===== config.mk =====
export PLATFORM = asap7
export DESIGN_NAME = barrett_mu_precomp
export DESIGN_NICKNAME = d
export VERILOG_FILES = /design/src/rtl/barrett_mu_precomp.sv
export SDC_FILE = /design/constraint.sdc
export NUM_CORES = 1
export LEC_CHECK = 0
export BUFFER_PORTS_ARGS = -buffer_cell BUFx2_ASAP7_75t_R
export CORE_MARGIN = 1.5
export CORE_UTILIZATION = 28
export CORNER = BC
export DETAILED_ROUTE_END_ITERATION = 8
export PLACE_DENSITY = 0.49
export SYNTH_ARGS = -nofsm -noshare
export SYNTH_HDL_FRONTEND = slang
export SYNTH_SLANG_ARGS = --single-unit

===== constraint.sdc =====
# times in ps, capacitances in fF
create_clock -name clk_i -period 1425 [get_ports clk_i]
set_input_delay 142.5 -clock clk_i [delete_from_list [all_inputs] [get_ports clk_i]]
set_output_delay 142.5 -clock clk_i [all_outputs]
set_load 0.5 [all_outputs]

===== src/rtl/barrett_mu_precomp.sv =====
// Barrett constant precomputation: finds the bit length k of a modulus m and
// derives mu = floor(2^(2k)/m) by restoring division, one quotient bit per cycle.

package multiplier_pkg;
    parameter int DATA_LENGTH = 64;
endpackage

module barrett_mu_precomp #(
    parameter int DATA_LENGTH = multiplier_pkg::DATA_LENGTH
) (
    input  logic                   clk_i,
    input  logic                   rst_ni,
    input  logic                   start_i,
    input  logic [DATA_LENGTH-1:0] m_i,
    output logic                   busy_o,
    output logic                   valid_o,
    output logic                   err_o,
    output logic [DATA_LENGTH-1:0] m_o,
    output logic [DATA_LENGTH-1:0] m_bl_o,
    output logic [DATA_LENGTH-1:0] mu_o
);

    localparam int KW = $clog2(DATA_LENGTH + 1);
    localparam int CW = KW + 1;

    typedef enum logic [1:0] {
        S_IDLE   = 2'd0,
        S_BITLEN = 2'd1,
        S_DIVIDE = 2'd2,
        S_DONE   = 2'd3
    } state_t;

    state_t                 r_state;
    state_t                 w_state_nx;

    logic [DATA_LENGTH-1:0] r_m;
    logic [KW-1:0]          r_k;
    logic [CW-1:0]          r_cnt;
    logic [DATA_LENGTH:0]   r_rem;
    logic [DATA_LENGTH-1:0] r_quo;
    logic [DATA_LENGTH-1:0] r_mu;
    logic [KW-1:0]          r_mbl;
    logic                   r_err;

    logic [KW-1:0]          w_k;
    logic                   w_legal;
    logic                   w_first_step;
    logic [DATA_LENGTH:0]   w_rem_sh;
    logic [DATA_LENGTH:0]   w_m_ext;
    logic                   w_ge;
    logic [DATA_LENGTH:0]   w_rem_nx;
    logic [DATA_LENGTH-1:0] w_quo_nx;

    // Priority encoder: the highest set bit wins, giving its index + 1.
    function automatic logic [KW-1:0] f_bitlen(input logic [DATA_LENGTH-1:0] v);
        logic [KW-1:0] k;
        k = '0;
        for (int i = 0; i < DATA_LENGTH; i++) begin
            if (v[i]) begin
                k = KW'(i + 1);
            end
        end
        return k;
    endfunction

    assign w_k     = f_bitlen(r_m);
    assign w_legal = (w_k != '0) && (w_k <= KW'(DATA_LENGTH - 2));

    // The dividend 2^(2k) contributes its single 1 bit on the very first step.
    assign w_first_step = (r_cnt == {r_k, 1'b0});
    assign w_rem_sh     = (r_rem << 1) | {{DATA_LENGTH{1'b0}}, w_first_step};
    assign w_m_ext      = {1'b0, r_m};
    assign w_ge         = (w_rem_sh >= w_m_ext);
    assign w_rem_nx     = w_ge ? (w_rem_sh - w_m_ext) : w_rem_sh;
    assign w_quo_nx     = (r_quo << 1) | {{(DATA_LENGTH-1){1'b0}}, w_ge};

    always_ff @(posedge clk_i or negedge rst_ni) begin
        if (!rst_ni) begin
            r_state <= S_IDLE;
        end else begin
            r_state <= w_state_nx;
        end
    end

    always_comb begin
        w_state_nx = r_state;
        case (r_state)
            S_IDLE:   w_state_nx = start_i ? S_BITLEN : S_IDLE;
            S_BITLEN: w_state_nx = w_legal ? S_DIVIDE : S_DONE;
            S_DIVIDE: w_state_nx = (r_cnt == '0) ? S_DONE : S_DIVIDE;
            S_DONE:   w_state_nx = S_IDLE;
            default:  w_state_nx = S_IDLE;
        endcase
    end

    always_comb begin
        busy_o  = 1'b0;
        valid_o = 1'b0;
        case (r_state)
            S_IDLE:   busy_o = 1'b0;
            S_BITLEN: busy_o = 1'b1;
            S_DIVIDE: busy_o = 1'b1;
            S_DONE: begin
                busy_o  = 1'b1;
                valid_o = 1'b1;
            end
            default:  busy_o = 1'b0;
        endcase
    end

    always_ff @(posedge clk_i or negedge rst_ni) begin
        if (!rst_ni) begin
            r_m   <= '0;
            r_k   <= '0;
            r_cnt <= '0;
            r_rem <= '0;
            r_quo <= '0;
            r_mu  <= '0;
            r_mbl <= '0;
            r_err <= 1'b0;
        end else begin
            case (r_state)
                S_IDLE: begin
                    if (start_i) begin
                        r_m   <= m_i;
                        r_mu  <= '0;
                        r_mbl <= '0;
                        r_err <= 1'b0;
                    end
                end
                S_BITLEN: begin
                    r_k <= w_k;
                    if (w_legal) begin
                        r_cnt <= {w_k, 1'b0};
                        r_rem <= '0;
                        r_quo <= '0;
                    end else begin
                        r_err <= 1'b1;
                        r_mu  <= '0;
                        r_mbl <= '0;
                    end
                end
                S_DIVIDE: begin
                    r_rem <= w_rem_nx;
                    r_quo <= w_quo_nx;
                    if (r_cnt == '0) begin
                        r_mu  <= w_quo_nx;
                        r_mbl <= r_k;
                    end else begin
                        r_cnt <= r_cnt - 1'b1;
                    end
                end
                default: begin
                end
            endcase
        end
    end

    assign err_o  = r_err;
    assign m_o    = r_m;
    assign m_bl_o = {{(DATA_LENGTH-KW){1'b0}}, r_mbl};
    assign mu_o   = r_mu;

endmodule

===== asap7_excerpts/config.mk =====
# Some lines of asap7/config.mk
# The design's config.mk overrides what is set with ?=.
export DONT_USE_CELLS          = *x1p*_ASAP7* *xp*_ASAP7*
export DONT_USE_CELLS          += SDF* ICG*
export IO_PLACER_H             ?= M4
export IO_PLACER_V             ?= M5
export PLACE_DENSITY ?= 0.60
export MIN_ROUTING_LAYER       ?= M2
export MIN_CLK_ROUTING_LAYER   ?= M4
export MAX_ROUTING_LAYER       ?= M7

===== asap7_excerpts/tech.lef =====
# Some lines of asap7/lef/asap7_tech_1x_201209.lef
LAYER M2
  TYPE ROUTING ;
  DIRECTION HORIZONTAL ;
  WIDTH 0.018 ;
  PITCH 0.045 0.036 ;
END M2
LAYER M3
  TYPE ROUTING ;
  DIRECTION VERTICAL ;
  PITCH 0.036 ;
  WIDTH 0.018 ;
END M3
LAYER M4
  TYPE ROUTING ;
  DIRECTION HORIZONTAL ;
  PITCH 0.048 ;
  WIDTH 0.024 ;
END M4
LAYER M5
  TYPE ROUTING ;
  DIRECTION VERTICAL ;
  PITCH 0.048 ;
  WIDTH 0.024 ;
END M5
LAYER M6
  TYPE ROUTING ;
  DIRECTION HORIZONTAL ;
  PITCH 0.064 ;
  WIDTH 0.032 ;
END M6
LAYER M7
  TYPE ROUTING ;
  DIRECTION VERTICAL ;
  PITCH 0.064 ;
  WIDTH 0.032 ;
  TYPE ROUTING ;
  DIRECTION VERTICAL ;
END M7
# Some lines of asap7/lef/asap7sc7p5t_28_R_1x_220121a.lef
SITE asap7sc7p5t
  CLASS CORE ;
  SIZE 0.054 BY 0.270 ;
END asap7sc7p5t

===== asap7_excerpts/setRC.tcl =====
# Some lines of asap7/setRC.tcl
# Resistance in kohm and capacitance in fF, per um of wire. Final timing uses extracted values instead.
set_layer_rc -layer M2 -resistance 4.62311E-02 -capacitance 1.84542E-01
set_layer_rc -layer M3 -resistance 3.63251E-02 -capacitance 1.53955E-01
set_layer_rc -layer M4 -resistance 2.03083E-02 -capacitance 1.89434E-01
set_layer_rc -layer M5 -resistance 1.93005E-02 -capacitance 1.71593E-01
set_layer_rc -layer M6 -resistance 1.18619E-02 -capacitance 1.76146E-01
set_layer_rc -layer M7 -resistance 1.25311E-02 -capacitance 1.47030E-01
set_wire_rc -signal -resistance 3.23151E-02 -capacitance 1.73323E-01
set_wire_rc -clock -resistance 5.13971E-02 -capacitance 1.44549E-01

===== asap7_excerpts/cells.lib =====
/* Excerpt of the cell library that the flow read, with its values unchanged. Cells: for some kinds
   of gate, the type with the most total area after synthesis of run 1. Some cells of the worst
   setup path after layout of run 1 are included. Some of that path's arcs have their delay table,
   in full. Of an arc's conditions, only those that set its delay on the path are kept. Further
   tables are examples, with their first few index points only. All files have the units and
   conditions of the first. Other cells, attributes and tables are omitted. */
/* asap7/lib/NLDM/asap7sc7p5t_AO_RVT_FF_nldm_211120.lib.gz */
library (asap7sc7p5t_AO_RVT_FF_nldm_211120) {
  delay_model : table_lookup;
  capacitive_load_unit (1,ff);
  leakage_power_unit : "1pW";
  time_unit : "1ps";
  voltage_unit : "1V";
  nom_temperature : 0;
  nom_voltage : 0.77;
  operating_conditions (PVT_0P77V_0C) {
    process : 1;
    temperature : 0;
    voltage : 0.77;
  }
  power_lut_template (power_template_7x7_x1) {
    variable_1 : input_transition_time;
    variable_2 : total_output_net_capacitance;
  }
  cell (AO21x1_ASAP7_75t_R) {
    area : 0.08748;
    leakage_power () {
      value : 82.0151;
    }
    pin (Y) {
      direction : output;
      function : "(A1 * A2) + (B)";
      internal_power () {
        related_pin : "B";
        when : "(!A1 * !A2)";
        rise_power (power_template_7x7_x1) {
          index_1 ("5, 10, 20");
          index_2 ("0.72, 1.44");
          values ( \
            "0.124563, 0.130423", \
            "0.118582, 0.123404", \
            "0.11508, 0.119451" \
          );
        }
      }
    }
    pin (A1) {
      direction : input;
      capacitance : 0.620008;
    }
    pin (A2) {
      direction : input;
      capacitance : 0.634173;
    }
    pin (B) {
      direction : input;
      capacitance : 0.634463;
    }
  }
}
/* asap7/lib/NLDM/asap7sc7p5t_INVBUF_RVT_FF_nldm_220122.lib.gz */
library (asap7sc7p5t_INVBUF_RVT_FF_nldm_211120) {
  cell (INVx1_ASAP7_75t_R) {
    area : 0.04374;
    leakage_power () {
      value : 32.6162;
    }
    pin (Y) {
      direction : output;
      function : "!A";
    }
    pin (A) {
      direction : input;
      capacitance : 0.683716;
    }
  }
}
/* asap7/lib/NLDM/asap7sc7p5t_SIMPLE_RVT_FF_nldm_211120.lib.gz */
library (asap7sc7p5t_SIMPLE_RVT_FF_nldm_250407) {
  lu_table_template (delay_template_7x7) {
    variable_1 : input_net_transition;
    variable_2 : total_output_net_capacitance;
  }
  cell (AND5x1_ASAP7_75t_R) {
    area : 0.11664;
    pin (Y) {
      direction : output;
      function : "(A * B * C * D * E)";
      timing () {
        related_pin : "E";
        timing_sense : positive_unate;
        timing_type : combinational;
        cell_rise (delay_template_7x7) {
          index_1 ("5, 10, 20, 40, 80, 160, 320");
          index_2 ("5.76, 11.52, 23.04, 46.08, 92.16, 184.32, 368.64");
          values ( \
            "43.2578, 59.1709, 89.6439, 150.047, 270.696, 511.982, 994.54", \
            "43.8972, 59.8088, 90.289, 150.695, 271.353, 512.637, 995.199", \
            "44.9093, 60.8201, 91.3055, 151.713, 272.375, 513.65, 996.222", \
            "46.409, 62.3741, 92.8587, 153.265, 273.958, 515.273, 997.767", \
            "48.3382, 64.4848, 95.0437, 155.468, 276.129, 517.412, 999.794", \
            "50.8556, 67.048, 97.7565, 158.387, 279.02, 520.261, 1002.79", \
            "53.7411, 70.4502, 101.435, 162.136, 283.054, 524.286, 1006.66" \
          );
        }
      }
    }
    pin (A) {
      direction : input;
      capacitance : 0.565781;
    }
    pin (B) {
      direction : input;
      capacitance : 0.521039;
    }
    pin (C) {
      direction : input;
      capacitance : 0.519626;
    }
    pin (D) {
      direction : input;
      capacitance : 0.519304;
    }
    pin (E) {
      direction : input;
      capacitance : 0.560405;
    }
  }
  cell (FAx1_ASAP7_75t_R) {
    area : 0.20412;
    pin (CON) {
      direction : output;
      function : "(!A * !B) + (!A * !CI) + (!B * !CI)";
      timing () {
        related_pin : "CI";
        timing_sense : negative_unate;
        timing_type : combinational;
        when : "(A * !B)";
        cell_fall (delay_template_7x7) {
          index_1 ("5, 10, 20, 40, 80, 160, 320");
          index_2 ("0.72, 1.44, 2.88, 5.76, 11.52, 23.04, 46.08");
          values ( \
            "10.9892, 14.0294, 19.9788, 31.7355, 55.1373, 101.879, 195.346", \
            "12.4386, 15.5025, 21.48, 33.2613, 56.6808, 103.44, 196.913", \
            "15.3452, 18.5059, 24.4997, 36.3204, 59.7828, 106.553, 200.036", \
            "19.2568, 23.4233, 30.4684, 42.4802, 65.9482, 112.765, 206.252", \
            "24.2047, 29.6151, 38.8998, 53.9053, 78.3794, 125.249, 218.742", \
            "30.1801, 37.2975, 49.3791, 69.267, 100.411, 150.234, 243.798", \
            "37.2115, 46.3424, 62.2412, 88.3059, 129.615, 193.806, 293.949" \
          );
        }
      }
    }
    pin (SN) {
      direction : output;
      function : "(A * B * !CI) + (A * !B * CI) + (!A * B * CI) + (!A * !B * !CI)";
    }
    pin (A) {
      direction : input;
      capacitance : 2.04328;
    }
    pin (B) {
      direction : input;
      capacitance : 2.24198;
    }
    pin (CI) {
      direction : input;
      capacitance : 1.65129;
    }
  }
  cell (XNOR2x2_ASAP7_75t_R) {
    area : 0.16038;
    cell_leakage_power : 154.365;
    leakage_power () {
      value : 154.365;
    }
    pin (Y) {
      direction : output;
      function : "(A * B) + (!A * !B)";
      timing () {
        related_pin : "B";
        timing_sense : non_unate;
        timing_type : combinational;
        cell_rise (delay_template_7x7) {
          index_1 ("5, 10, 20, 40, 80, 160, 320");
          index_2 ("1.44, 2.88, 5.76, 11.52, 23.04, 46.08, 92.16");
          values ( \
            "20.2804, 22.5535, 26.6155, 34.3538, 49.5949, 79.9903, 140.713", \
            "21.748, 24.0141, 28.081, 35.8203, 51.0566, 81.4498, 142.173", \
            "24.3823, 26.647, 30.717, 38.4573, 53.7024, 84.1071, 144.818", \
            "27.984, 30.251, 34.3231, 42.0639, 57.2969, 87.6904, 148.423", \
            "33.1852, 35.4639, 39.5367, 47.2814, 62.5536, 92.9038, 153.617", \
            "40.6356, 42.9341, 47.0218, 54.7773, 70.0252, 100.459, 161.107", \
            "51.6216, 53.9281, 58.0407, 65.8239, 81.1063, 111.496, 172.279" \
          );
        }
      }
    }
    pin (A) {
      direction : input;
      capacitance : 1.08224;
    }
    pin (B) {
      direction : input;
      capacitance : 1.01434;
    }
  }
}
/* asap7/lib/NLDM/asap7sc7p5t_SEQ_RVT_FF_nldm_220123.lib */
library (asap7sc7p5t_SEQ_RVT_FF_nldm_220123) {
  power_lut_template (passive_power_template_7x1) {
    variable_1 : input_transition_time;
  }
  cell (DFFASRHQNx1_ASAP7_75t_R) {
    area : 0.37908;
    leakage_power () {
      value : 190.671;
    }
    pin (QN) {
      direction : output;
      function : "IQN";
    }
    pin (CLK) {
      direction : input;
      capacitance : 0.503152;
      internal_power () {
        when : "(!D * !RESETN * !SETN * !QN)";
        rise_power (passive_power_template_7x1) {
          index_1 ("5, 10, 20");
          values ( \
            "0.3345, 0.32966, 0.324972" \
          );
        }
      }
    }
    pin (D) {
      direction : input;
      capacitance : 0.623429;
    }
    pin (RESETN) {
      direction : input;
      capacitance : 0.802909;
    }
    pin (SETN) {
      direction : input;
      capacitance : 1.16446;
    }
    ff (IQN,IQNN) {
      clear : "!SETN";
      clocked_on : "CLK";
      next_state : "!D";
      preset : "!RESETN";
    }
  }
}

The excerpt's cells in the synthesized netlist of run 1
{"cell_type": "DFFASRHQNx1", "n": 280, "area_um2": 106.142}
{"cell_type": "AO21x1", "n": 296, "area_um2": 25.894}
{"cell_type": "XNOR2x2", "n": 126, "area_um2": 20.208}
{"cell_type": "INVx1", "n": 312, "area_um2": 13.647}
{"cell_type": "AND5x1", "n": 10, "area_um2": 1.166}
{"cell_type": "FAx1", "n": 2, "area_um2": 0.408}
{"cell_type": "types not in the excerpt (48)", "n": 1047, "area_um2": 103.605}
{"cell_type": "total", "n": 2073, "area_um2": 271.071}

Slew, load and delay along the final worst setup path of run 1
Extracted parasitics: loads include the wires, and delays are computed at the effective capacitance, not at the whole load.
{"block": "layout_launch", "path_kind": "register -> register", "launch_clk_at_ps": 67.7}
{"cell_type": "DFFASRHQNx1", "pins": "CLK -> QN", "edges": "rise -> fall", "input_wire_delay_ps": 0.0, "in_slew_ps": 12.4, "load_fF": 3.10, "arc_delay_ps": 49.6, "t_out_ps": 117.4}
{"cell_type": "XNOR2x2", "pins": "A -> Y", "edges": "fall -> rise", "input_wire_delay_ps": 0.2, "in_slew_ps": 28.4, "load_fF": 0.62, "arc_delay_ps": 23.8, "t_out_ps": 141.4}
{"cell_type": "OA211x2", "pins": "C -> Y", "edges": "rise -> rise", "input_wire_delay_ps": 0.0, "in_slew_ps": 6.8, "load_fF": 0.52, "arc_delay_ps": 18.6, "t_out_ps": 160.0}
{"cell_type": "OA211x2", "pins": "C -> Y", "edges": "rise -> rise", "input_wire_delay_ps": 0.0, "in_slew_ps": 8.1, "load_fF": 1.00, "arc_delay_ps": 19.8, "t_out_ps": 179.8}
{"cell_type": "AND5x1", "pins": "E -> Y", "edges": "rise -> rise", "input_wire_delay_ps": 0.2, "in_slew_ps": 8.9, "load_fF": 3.58, "arc_delay_ps": 37.4, "t_out_ps": 217.3}
{"cell_type": "OR2x2", "pins": "B -> Y", "edges": "rise -> rise", "input_wire_delay_ps": 0.8, "in_slew_ps": 29.2, "load_fF": 1.76, "arc_delay_ps": 20.1, "t_out_ps": 238.2}
{"cell_type": "FAx1", "pins": "CI -> CON", "edges": "rise -> fall", "input_wire_delay_ps": 0.1, "in_slew_ps": 9.3, "load_fF": 2.40, "arc_delay_ps": 19.2, "t_out_ps": 257.6}
{"cell_type": "FAx1", "pins": "CI -> CON", "edges": "fall -> rise", "input_wire_delay_ps": 0.1, "in_slew_ps": 36.8, "load_fF": 2.36, "arc_delay_ps": 31.9, "t_out_ps": 289.6}
{"cell_type": "MAJx2", "pins": "C -> Y", "edges": "rise -> rise", "input_wire_delay_ps": 0.2, "in_slew_ps": 45.6, "load_fF": 1.18, "arc_delay_ps": 23.2, "t_out_ps": 313.0}
{"cell_type": "MAJx2", "pins": "C -> Y", "edges": "rise -> rise", "input_wire_delay_ps": 0.1, "in_slew_ps": 9.4, "load_fF": 3.21, "arc_delay_ps": 21.1, "t_out_ps": 334.2}
{"cell_type": "AO31x2", "pins": "A2 -> Y", "edges": "rise -> rise", "input_wire_delay_ps": 0.3, "in_slew_ps": 15.3, "load_fF": 3.30, "arc_delay_ps": 20.8, "t_out_ps": 355.3}
{"cell_type": "AO21x2", "pins": "A1 -> Y", "edges": "rise -> rise", "input_wire_delay_ps": 0.5, "in_slew_ps": 15.4, "load_fF": 3.48, "arc_delay_ps": 20.1, "t_out_ps": 375.8}
{"cell_type": "OA211x2", "pins": "A1 -> Y", "edges": "rise -> rise", "input_wire_delay_ps": 0.6, "in_slew_ps": 15.0, "load_fF": 3.83, "arc_delay_ps": 26.1, "t_out_ps": 402.5}
{"cell_type": "AO211x2", "pins": "A1 -> Y", "edges": "rise -> rise", "input_wire_delay_ps": 1.1, "in_slew_ps": 18.4, "load_fF": 2.43, "arc_delay_ps": 26.2, "t_out_ps": 429.8}
{"cell_type": "AO21x2", "pins": "A1 -> Y", "edges": "rise -> rise", "input_wire_delay_ps": 0.4, "in_slew_ps": 12.7, "load_fF": 3.16, "arc_delay_ps": 19.2, "t_out_ps": 449.4}
{"cell_type": "AOI21x1", "pins": "A1 -> Y", "edges": "rise -> fall", "input_wire_delay_ps": 0.2, "in_slew_ps": 13.7, "load_fF": 2.74, "arc_delay_ps": 12.9, "t_out_ps": 462.5}
{"cell_type": "AO211x2", "pins": "A1 -> Y", "edges": "fall -> fall", "input_wire_delay_ps": 0.2, "in_slew_ps": 17.8, "load_fF": 28.18, "arc_delay_ps": 47.8, "t_out_ps": 510.4}
{"cell_type": "NAND2x2", "pins": "A -> Y", "edges": "fall -> rise", "input_wire_delay_ps": 7.2, "in_slew_ps": 83.4, "load_fF": 46.93, "arc_delay_ps": 90.9, "t_out_ps": 608.6}
{"cell_type": "AND3x1", "pins": "A -> Y", "edges": "rise -> rise", "input_wire_delay_ps": 11.5, "in_slew_ps": 166.7, "load_fF": 1.27, "arc_delay_ps": 37.4, "t_out_ps": 657.5}
{"cell_type": "XNOR2x2", "pins": "B -> Y", "edges": "rise -> rise", "input_wire_delay_ps": 0.1, "in_slew_ps": 14.8, "load_fF": 0.56, "arc_delay_ps": 21.6, "t_out_ps": 679.3}
{"cell_type": "AO32x1", "pins": "A3 -> Y", "edges": "rise -> rise", "input_wire_delay_ps": 0.0, "in_slew_ps": 6.7, "load_fF": 0.72, "arc_delay_ps": 17.4, "t_out_ps": 696.7}
{"block": "layout_capture", "arrival_time_ps": 696.7, "required_time_ps": 1476.2, "slack_ps": 779.5}

==> results of run 1 <==
==> cell usage in the layout, fill, tap and decap left out, types with 6 or more instances in the layout <==
master and instances:
TIELOx1 57, XNOR2x1 12, OAI22x1 18, TIEHIx1 280, XOR2x2 7, OR3x1 22
NOR2x1 92, NAND2x1 85, AO32x1 56, NAND3x1 7, AO21x1 296, OA21x2 43
OR4x1 6, MAJx2 36, BUFx16f 15, BUFx3 12, DFFASRHQNx1 280, AND4x1 46
AND3x1 127, INVx2 11, AND5x1 10, XNOR2x2 126, OAI21x1 14, AO22x1 12
INVx1 311, OA211x2 30, AND2x2 136, BUFx2 205, AOI21x1 13, AO221x1 9
OR2x2 35
==> how the worst min path moves through the flow <==
stage          endpoint  slack [ps]
2_1_floorplan     err_o          37
3_3_place_gp      err_o          38
3_5_place_dp      err_o          38
4_1_cts           err_o          39
5_1_grt           err_o          40
6_report          err_o          39
==> cells by family after synthesis <==
logic type,count (synthesis),synth area share (%)
flops,280,39.2
simple gates,576,19.4
buf+inv,510,10.8
other cells,2,0.0323
compound gates,522,20.1
fa+ha+maj,38,1.89
xor+xnor,145,8.64
==> worst reg2reg max path, stage by stage, from the launching register on <==
cell	delay [ps]
DFFASRHQNx1	50
XNOR2x2	24
OA211x2	19
OA211x2	20
AND5x1	38
OR2x2	21
FAx1	19
FAx1	32
MAJx2	23
MAJx2	21
AO31x2	21
AO21x2	21
OA211x2	27
AO211x2	27
AO21x2	20
AOI21x1	13
AO211x2	48
NAND2x2	98
AND3x1	49
XNOR2x2	22
AO32x1	17
==> through the flow <==
step	worst slack (ps)	instance area, sq um	util, %
4_1_cts	780	302	31.6
3_3_place_gp	785	295	30.9
3_5_place_dp	782	295	30.9
6_report	779	302	31.6
2_1_floorplan	898	286	-
5_1_grt	761	302	31.6
==> state kept, by name, summed over array words and instances (netlist names) <==
signal	count
m_o	64
r_mbl	7
r_state	2
r_k	7
r_rem	64
err_o	1
r_cnt	8
mu_o	64
r_quo	63
==> final cells by class <==
type                    instances  area, sq um
multi-input cells            1281          136
inverters                     323         14.3
flip-flops and latches        280          106
repair buffers                217         16.1
well taps                     286         8.34
clock inverters                 8        0.991
fillers                      4655          653
tie cells                     337         14.7
clock buffers                  23         6.07
==> where the power goes <==
group          switching [mW]  total (mW)  internal (mW)
clock network           0.115       0.238          0.123
registers               0.110       0.399          0.289
logic                   0.506       0.949          0.443
==> cell usage after synthesis (2+ instances only) <==
cell type | number | area share [%]
AND2x2 | 136 | 4.4
AND2x4 | 2 | 0.11
AND3x1 | 127 | 4.1
AND4x1 | 46 | 1.7
AND5x1 | 10 | 0.43
AO211x2 | 4 | 0.34
AO21x1 | 296 | 9.6
AO21x2 | 2 | 0.075
AO221x1 | 9 | 0.48
AO221x2 | 4 | 0.24
AO22x1 | 12 | 0.58
AO31x2 | 2 | 0.17
AO32x1 | 56 | 2.4
AOI21x1 | 13 | 0.56
AOI22x1 | 3 | 0.16
BUFx2 | 160 | 4.3
BUFx3 | 11 | 0.35
BUFx4f | 8 | 0.34
BUFx6f | 7 | 0.38
DFFASRHQNx1 | 280 | 39
FAx1 | 2 | 0.15
INVx1 | 312 | 5.0
INVx2 | 10 | 0.22
MAJx2 | 36 | 1.7
NAND2x1 | 85 | 2.7
NAND2x2 | 2 | 0.11
NAND3x1 | 7 | 0.41
NOR2x1 | 92 | 3.0
OA211x2 | 30 | 1.3
OA21x2 | 43 | 1.6
OA22x2 | 5 | 0.27
OA31x2 | 5 | 0.40
OAI21x1 | 14 | 0.60
OAI22x1 | 18 | 0.97
OR2x2 | 35 | 1.1
OR3x1 | 22 | 0.71
OR4x1 | 6 | 0.23
OR5x1 | 3 | 0.13
XNOR2x1 | 12 | 0.77
XNOR2x2 | 126 | 7.5
XOR2x2 | 7 | 0.41
==> routing by layer <==
layer  wire length [um]  up-vias  share of wire, %
M1                    -     7217                 -
M2                 2960    11300                43
M3                 3230     1063                46
M4                  551      202               7.9
M5                  218        2               3.1
M6                    0        0                 0
M7                    0        -                 0
==> impl_metrics.ini, run 1 <==
[cells_and_area]
fin_cells = 2755
areaGrowthSynthToFinish_pct = 11.6
antenna_cells = 0
nNetsFinal = 2527
drive_above_1_share_pct = 28.6

[sta]
holdWs_ps = 38.7
final_max_slew_viol_count = 0
final_hold_viol_count = 0
timing.fmax_ghz = 1.55
slew_headroom_pct = 23.1
rsz0062_at_grt = false
finalSetupTns_ps = 0
min_period_ps = 646
finalClockSkew_ps = 7.77
setup_viol = 0
worst_pin_slew_ps = 246
period_share_pct = 45.3

[critical_path]
cpPeakStageDelay_ps = 91
reg2reg_to = r_rem[53]
cp_common_cell = OA211x2
path_delay_family = compound AO/OA/AOI/OAI gates
crit_chain = XNOR2x2 > OA211x2 > OA211x2 > AND5x1 > OR2x2 > FAx1 > FAx1 > MAJx2 > MAJx2 > AO31x2 > AO21x2 > OA211x2 > AO211x2 > AO21x2 > AOI21x1 > AO211x2 > NAND2x2 > AND3x1 > XNOR2x2 > AO32x1
crit_arrival_ps = 697
reg2reg_depth = 20
crit_slowest_cell = NAND2x2
cp_num_buf_inv = 0
critPathLaunchType = flop
r2r_slack_ps = 779
crit_fanout = 45
crit_type = reg -> reg
required_ps = 1476
r2r_start = r_cnt[5]
startpoint = r_cnt[5]
cp.depth = 20
crit_end = r_rem[53]
endpoint_kind = flop

[clocking]
cts_max_level = 1
cts_buffer_depth = 3
clock_latency_ps = 71
tritoncts = done
clockRootBuffer = BUFx8
clock-sinks = 280
clk_pin_slew_ps = 13
numCtsBuffers = 18
cts_resized = 0
post-cts-setup-buffer-count = 0
cts_hold_buf = 0

[yosys]
syn_area_sq_um = 271
synthCells = 2073
async_flop_share_pct = 100
avgSynthCellArea_sq_um = 0.131
ys.flop_type = DFFASRHQNx1
yosysWarnings = 1
ys_ff_latch = 280
seq_area_frac_synth_pct = 39.2
ys_types = 54

[global_routing]
grt_overflow = 0
grt_most_used_layer = M2
first_global_vias = 17900
grt_pass1_wl_um = 10500
use_m3_pct = 13.5
grt_max_degree = 107
grt.total_usage_pct = 6.97
grtUsagem2_pct = 17.5
grtUsagem4_pct = 1.70

[placed_design]
place_inst = 2724
globalplace.congestion = 0.570
portBuffers = 204
place_hpwl_um = 5040

[floorplan]
die_width_um = 34.1
die_area_sq_um = 1160
rows = 114
start_util_pct = 28.4
io_pins = 262
core_area_sq_um = 956
die_h_um = 34.1

[hold_path]
hp-class = reg -> reg
holdPathStages = 1
worstHoldStart = err_o

[power_and_ir_drop]
max-vdd-ir-drop_v = 0.00180
p_per_area_nw_per_um2 = 5250
fin_total_pwr_mw = 1.59
leakagePower_nw = 167

[detailed_routing]
drc = 0
drtPass1Iterations = 4
first_iter_violations = 508
antenna_left = 0
vias = 19800
viasPerCell = 7.19
drt-total-wl_um = 6960
routedWlPerCell_um = 2.53

[flow_run]
cap_violations = 0

[outcome]
outcome = complete, no violations
No activity file was read; power rests on OpenSTA's default activity.
==> run 2, diff against run 1 <==
PLACE_DENSITY = 0.51   (was 0.49)
clock period = 570 ps   (was 1425 ps; I/O delays follow)
==> run 2 against run 1 <==
- the run now ends with negative hold slack unresolved
- register-to-register slack worse by 760 ps
- die area unchanged
- sequential cell count unchanged
- sequential power rose to 2.5 times the previous value
- global-route usage about the same
- cell area up 1.0%
- critical path depth up 1
==> impl_metrics.ini, run 2 (same netlist as run 1, synthesis figures left out) <==
[detailed_routing]
drc = 0
antenna_left = 0
viasPerCell = 7.16
routedWlPerCell_um = 2.50
drtPass1Iterations = 4
drt-total-wl_um = 6950
vias = 19900
first_iter_violations = 488

[placed_design]
place_ws_ps = 5.96
globalplace.congestion = 0.576
portBuffers = 204
place_hpwl_um = 5160
place_inst = 2739

[cells_and_area]
nNetsFinal = 2546
mostFrequentLayoutCells = 311 x INVx1, 296 x AO21x1, 280 x DFFASRHQNx1, 280 x TIEHIx1, 204 x BUFx2
fin_cells = 2775
multiInputGateArea_sq_um = 136
drive_above_1_share_pct = 29.1
seq_area_sq_um = 106
final_common_cell = INVx1
antenna_cells = 0
fill_cells = 4602
areaGrowthSynthToFinish_pct = 12.7

[clocking]
clk_pin_slew_ps = 15
numCtsBuffers = 18
clock-sinks = 280
clock_latency_ps = 72
tritoncts = done
cts_max_level = 1
clockRootBuffer = BUFx8
cts_buffer_depth = 3

[sta]
period_share_pct = 96.5
slew_headroom_pct = 15.8
rsz0062_at_grt = false
final_max_slew_viol_count = 0
timing.fmax_ghz = 1.82
holdWs_ps = -2.21
fin_ws_ps = 19.7
worst_pin_slew_ps = 270
finalClockSkew_ps = 7.40
min_period_ps = 550
setup_viol = 0
final_hold_viol_count = 2
finalSetupTns_ps = 0

[critical_path]
r2r_slack_ps = 20
r2r_start = r_cnt[5]
crit_type = reg -> reg
critPathLaunchType = flop
required_ps = 627
crit_arrival_ps = 607
reg2reg_depth = 21
crit_fanout = 28
reg2reg_to = r_rem[63]
endpoint_kind = flop

[hold_path]
hp-class = in -> async

[floorplan]
core_area_sq_um = 956
io_pins = 262
start_util_pct = 28.4
die_area_sq_um = 1160
die_h_um = 34.1
rows = 114
die_width_um = 34.1

[flow_run]
cap_violations = 0

[power_and_ir_drop]
seqPwrFrac_pct = 24.9
p_comb_share_pct = 59.9
max-vdd-ir-drop_v = 0.00679
p_switching_mw = 1.85
p_sw_share_pct = 45.9
intPower_mw = 2.19
clkPwrFrac_pct = 15.2
leakagePower_nw = 170
p_per_area_nw_per_um2 = 13200

[global_routing]
grt.total_usage_pct = 6.93
grt_max_degree = 79
first_global_vias = 18000
grt_overflow = 0
grt_pass1_wl_um = 10400

[outcome]
outcome = finished with violations
violations = negative hold slack
[run 2: changes by cell type in the layout (fill, tap and decap cells not counted), sizes merged]
cell     before  now
CKINVDC       1    4
BUF         240  257
[run 2: repair_timing]
item | in CTS | in global routing
endpoints found under the setup margin | 0 | 16
resized for setup | 0 | 1
setup buffers | 0 | 3
hold buffers | 1 | 0
endpoints found under the hold margin | 35 | 0
[run 2: area by class of cell]
| class | count | share of cell area, % |
|---|---|---|
| timing repair buffer | 236 | 6.00 |
| multi-input combinational | 1281 | 44.4 |
| tie | 337 | 4.83 |
| clock inverter | 11 | 0.630 |
| sequential | 280 | 34.7 |
| inverter | 323 | 4.69 |
| clock buffer | 21 | 1.96 |
| tap | 286 | 2.73 |
[run 2: how the worst max path moves through the flow]
stage	slack, ps	endpoint	from	depth (start not counted)
after floorplan	43	r_rem[63]	r_cnt[5]	22
after global placement	11	r_rem[63]	r_cnt[5]	21
after detailed placement	6	r_rem[63]	r_cnt[5]	21
after CTS	5	r_rem[63]	r_cnt[5]	21
after global routing	1	r_rem[63]	r_k[4]	21
final	20	r_rem[63]	r_cnt[5]	21
[run 2: power by group through the flow]
stage,sequential [mW],clock [mW],combinational [mW]
after floorplan,0.845,0,2.26
after global placement,1.02,0,2.41
after detailed placement,1.02,0,2.42
after CTS,1.00,0.629,2.42
after global routing,1.02,0.652,2.54
final,1.00,0.615,2.42
[run 2: per-stage QoR]
step / util (%) / total power [mW] / hold slack [ps] / instance area (sq um)
detailed placement: 31.1 / 3.43 / 38.4 / 297
floorplan: - / 3.11 / 36.9 / 286
global route: 32.0 / 4.21 / 1.79 / 305
CTS: 31.9 / 4.06 / 1.46 / 305
global placement: 31.1 / 3.43 / 38.3 / 297
finish: 32.0 / 4.04 / -2.21 / 305
[run 2: critical path, cell delays in order (launching register included)]
cell and delay, ps:
DFFASRHQNx1 46, XNOR2x2 27, OA211x2 26, OA211x2 27, AND5x1 25, OR2x2 22
FAx1 26, FAx1 25, MAJx2 26, MAJx2 23, AO31x2 18, AO21x2 22
OA211x2 28, AO211x2 21, AO21x2 22, AOI21x1 14, AO211x2 27, BUFx10 23
AND2x4 22, OA31x2 27, AO21x1 14, AO32x2 20
[run 2: layer usage]
layer	track usage, %	wire (um)
M2	17.4	2970
M3	13.6	3220
M4	1.72	572
M5	1.11	186
M6	0	0
M7	0	0
==> run 3, diff against run 2 <==
CTS_BUF_LIST = BUFx16f_ASAP7_75t_R   (was default)
==> run 3 against run 2 <==
- clock-buffer cell count fell by 3
- utilization barely moved
- die area did not move
- clock skew fell by 0.48 ps
- setup slack got worse by 2.1 ps
- register-to-register slack got worse by 2 ps
- the run still ends with negative hold slack unresolved
==> impl_metrics.ini, run 3 (same netlist as run 1, synthesis figures left out) <==
[power_and_ir_drop]
fin_total_pwr_mw = 4.03
leakagePower_nw = 170
max-vdd-ir-drop_v = 0.00712
p_per_area_nw_per_um2 = 13200

[clocking]
clk_pin_slew_ps = 13
cts_buffer_depth = 3
numCtsBuffers = 18
tritoncts = done
clock_latency_ps = 61
cts_hold_buf = 0
clockRootBuffer = BUFx16f
clock-sinks = 280
cts_max_level = 1

[detailed_routing]
first_iter_violations = 527
routedWlPerCell_um = 2.50
drc = 0
viasPerCell = 7.14
drt-m2-wl_um = 2990
m3_length_um = 3220
drtPass1Iterations = 4
drt-total-wl_um = 6940
vias = 19800
antenna_left = 0
m4WireLength_um = 549

[placed_design]
globalplace.congestion = 0.576
place_inst = 2739
portBuffers = 204
place_ws_ps = 5.96
dpl-instance-area_sq_um = 297
place_hpwl_um = 5160

[sta]
holdWs_ps = -4.85
finalSetupTns_ps = 0
min_period_ps = 552
timing.fmax_ghz = 1.81
slew_headroom_pct = 10.9
setup_viol = 0
final_hold_viol_count = 2
fin_ws_ps = 17.6
period_share_pct = 96.9
final_max_slew_viol_count = 0
worst_pin_slew_ps = 285
finalClockSkew_ps = 6.92

[cells_and_area]
fin_util_pct = 31.9
final_common_cell = INVx1
stdcell_area_sq_um = 305
multiInputGateArea_sq_um = 136
areaGrowthSynthToFinish_pct = 12.6
seq_area_sq_um = 106
mostFrequentLayoutCells = 311 x INVx1, 296 x AO21x1, 280 x DFFASRHQNx1, 280 x TIEHIx1, 203 x BUFx2
antenna_cells = 0
fill_cells = 4598
drive_above_1_share_pct = 29.1
fin_cells = 2773
nNetsFinal = 2544

[outcome]
violations = negative hold slack
outcome = finished with violations

[floorplan]
die_area_sq_um = 1160
start_util_pct = 28.4
die_h_um = 34.1
rows = 114
io_pins = 262
die_width_um = 34.1
core_area_sq_um = 956

[global_routing]
first_global_vias = 18000
grt.total_usage_pct = 6.93
grt_max_degree = 79
grt_pass1_wl_um = 10400
grt_overflow = 0

[critical_path]
critPathLaunchType = flop
required_ps = 617
crit_arrival_ps = 599
endpoint_kind = flop
crit_type = reg -> reg
crit_fanout = 28

[hold_path]
hp-class = in -> async

[flow_run]
cap_violations = 0
## run 3: final cells by class
type	instances	share of cell area (%)
Clock buffer	18	1.89
Clock inverter	14	0.688
Inverter	323	4.70
Multi-Input combinational cell	1281	44.4
Sequential cell	280	34.8
Tap cell	286	2.73
Tie cell	337	4.83
Timing Repair Buffer	234	5.95
## run 3: worst paths after layout
check / slack [ps] / startpoint / end / depth (start not counted)
min in group clk_i: 19 / m_i[43] / m_o[43] / 3
max: 18 / r_cnt[5] / r_rem[63] / 21
min: -5 / rst_ni / mu_o[11] / 1
max reg2reg: 18 / r_cnt[5] / r_rem[63] / 21
min reg2reg: 39 / err_o / err_o / 1
max in group asynchronous: 383 / rst_ni / m_o[17] / 2
## run 3: repair_timing
action / 4_1_cts / 5_1_grt
endpoints found under the setup margin: 0 / 16
setup buffers: 0 / 2
gates resized for setup: 0 / 1
## run 3: worst max-delay path, cell delays in order, from the launching register on
cell and delay, ps:
DFFASRHQNx1 45, XNOR2x2 27, OA211x2 26, OA211x2 27, AND5x1 25, OR2x2 22
FAx1 26, FAx1 25, MAJx2 26, MAJx2 23, AO31x2 18, AO21x2 22
OA211x2 28, AO211x2 21, AO21x2 22, AOI21x1 14, AO211x2 27, BUFx10 23
AND2x4 23, OA31x2 28, AO21x1 14, AO32x2 20
## run 3: per-layer routing
metal	GRT usage (%)	share of wire (%)	vias to the layer above
M3	13.6	46	1096
M2	17.4	43	11300
M4	1.72	7.9	180
M5	1.05	2.6	4
M6	0	0	2
M1	-	-	7251
M7	0.0527	0.072	-
## run 3: where the power goes
| group | switching, mW | internal [mW] |
|---|---|---|
| clock | 0.307 | 0.306 |
| sequential | 0.281 | 0.724 |
| combinational | 1.27 | 1.15 |
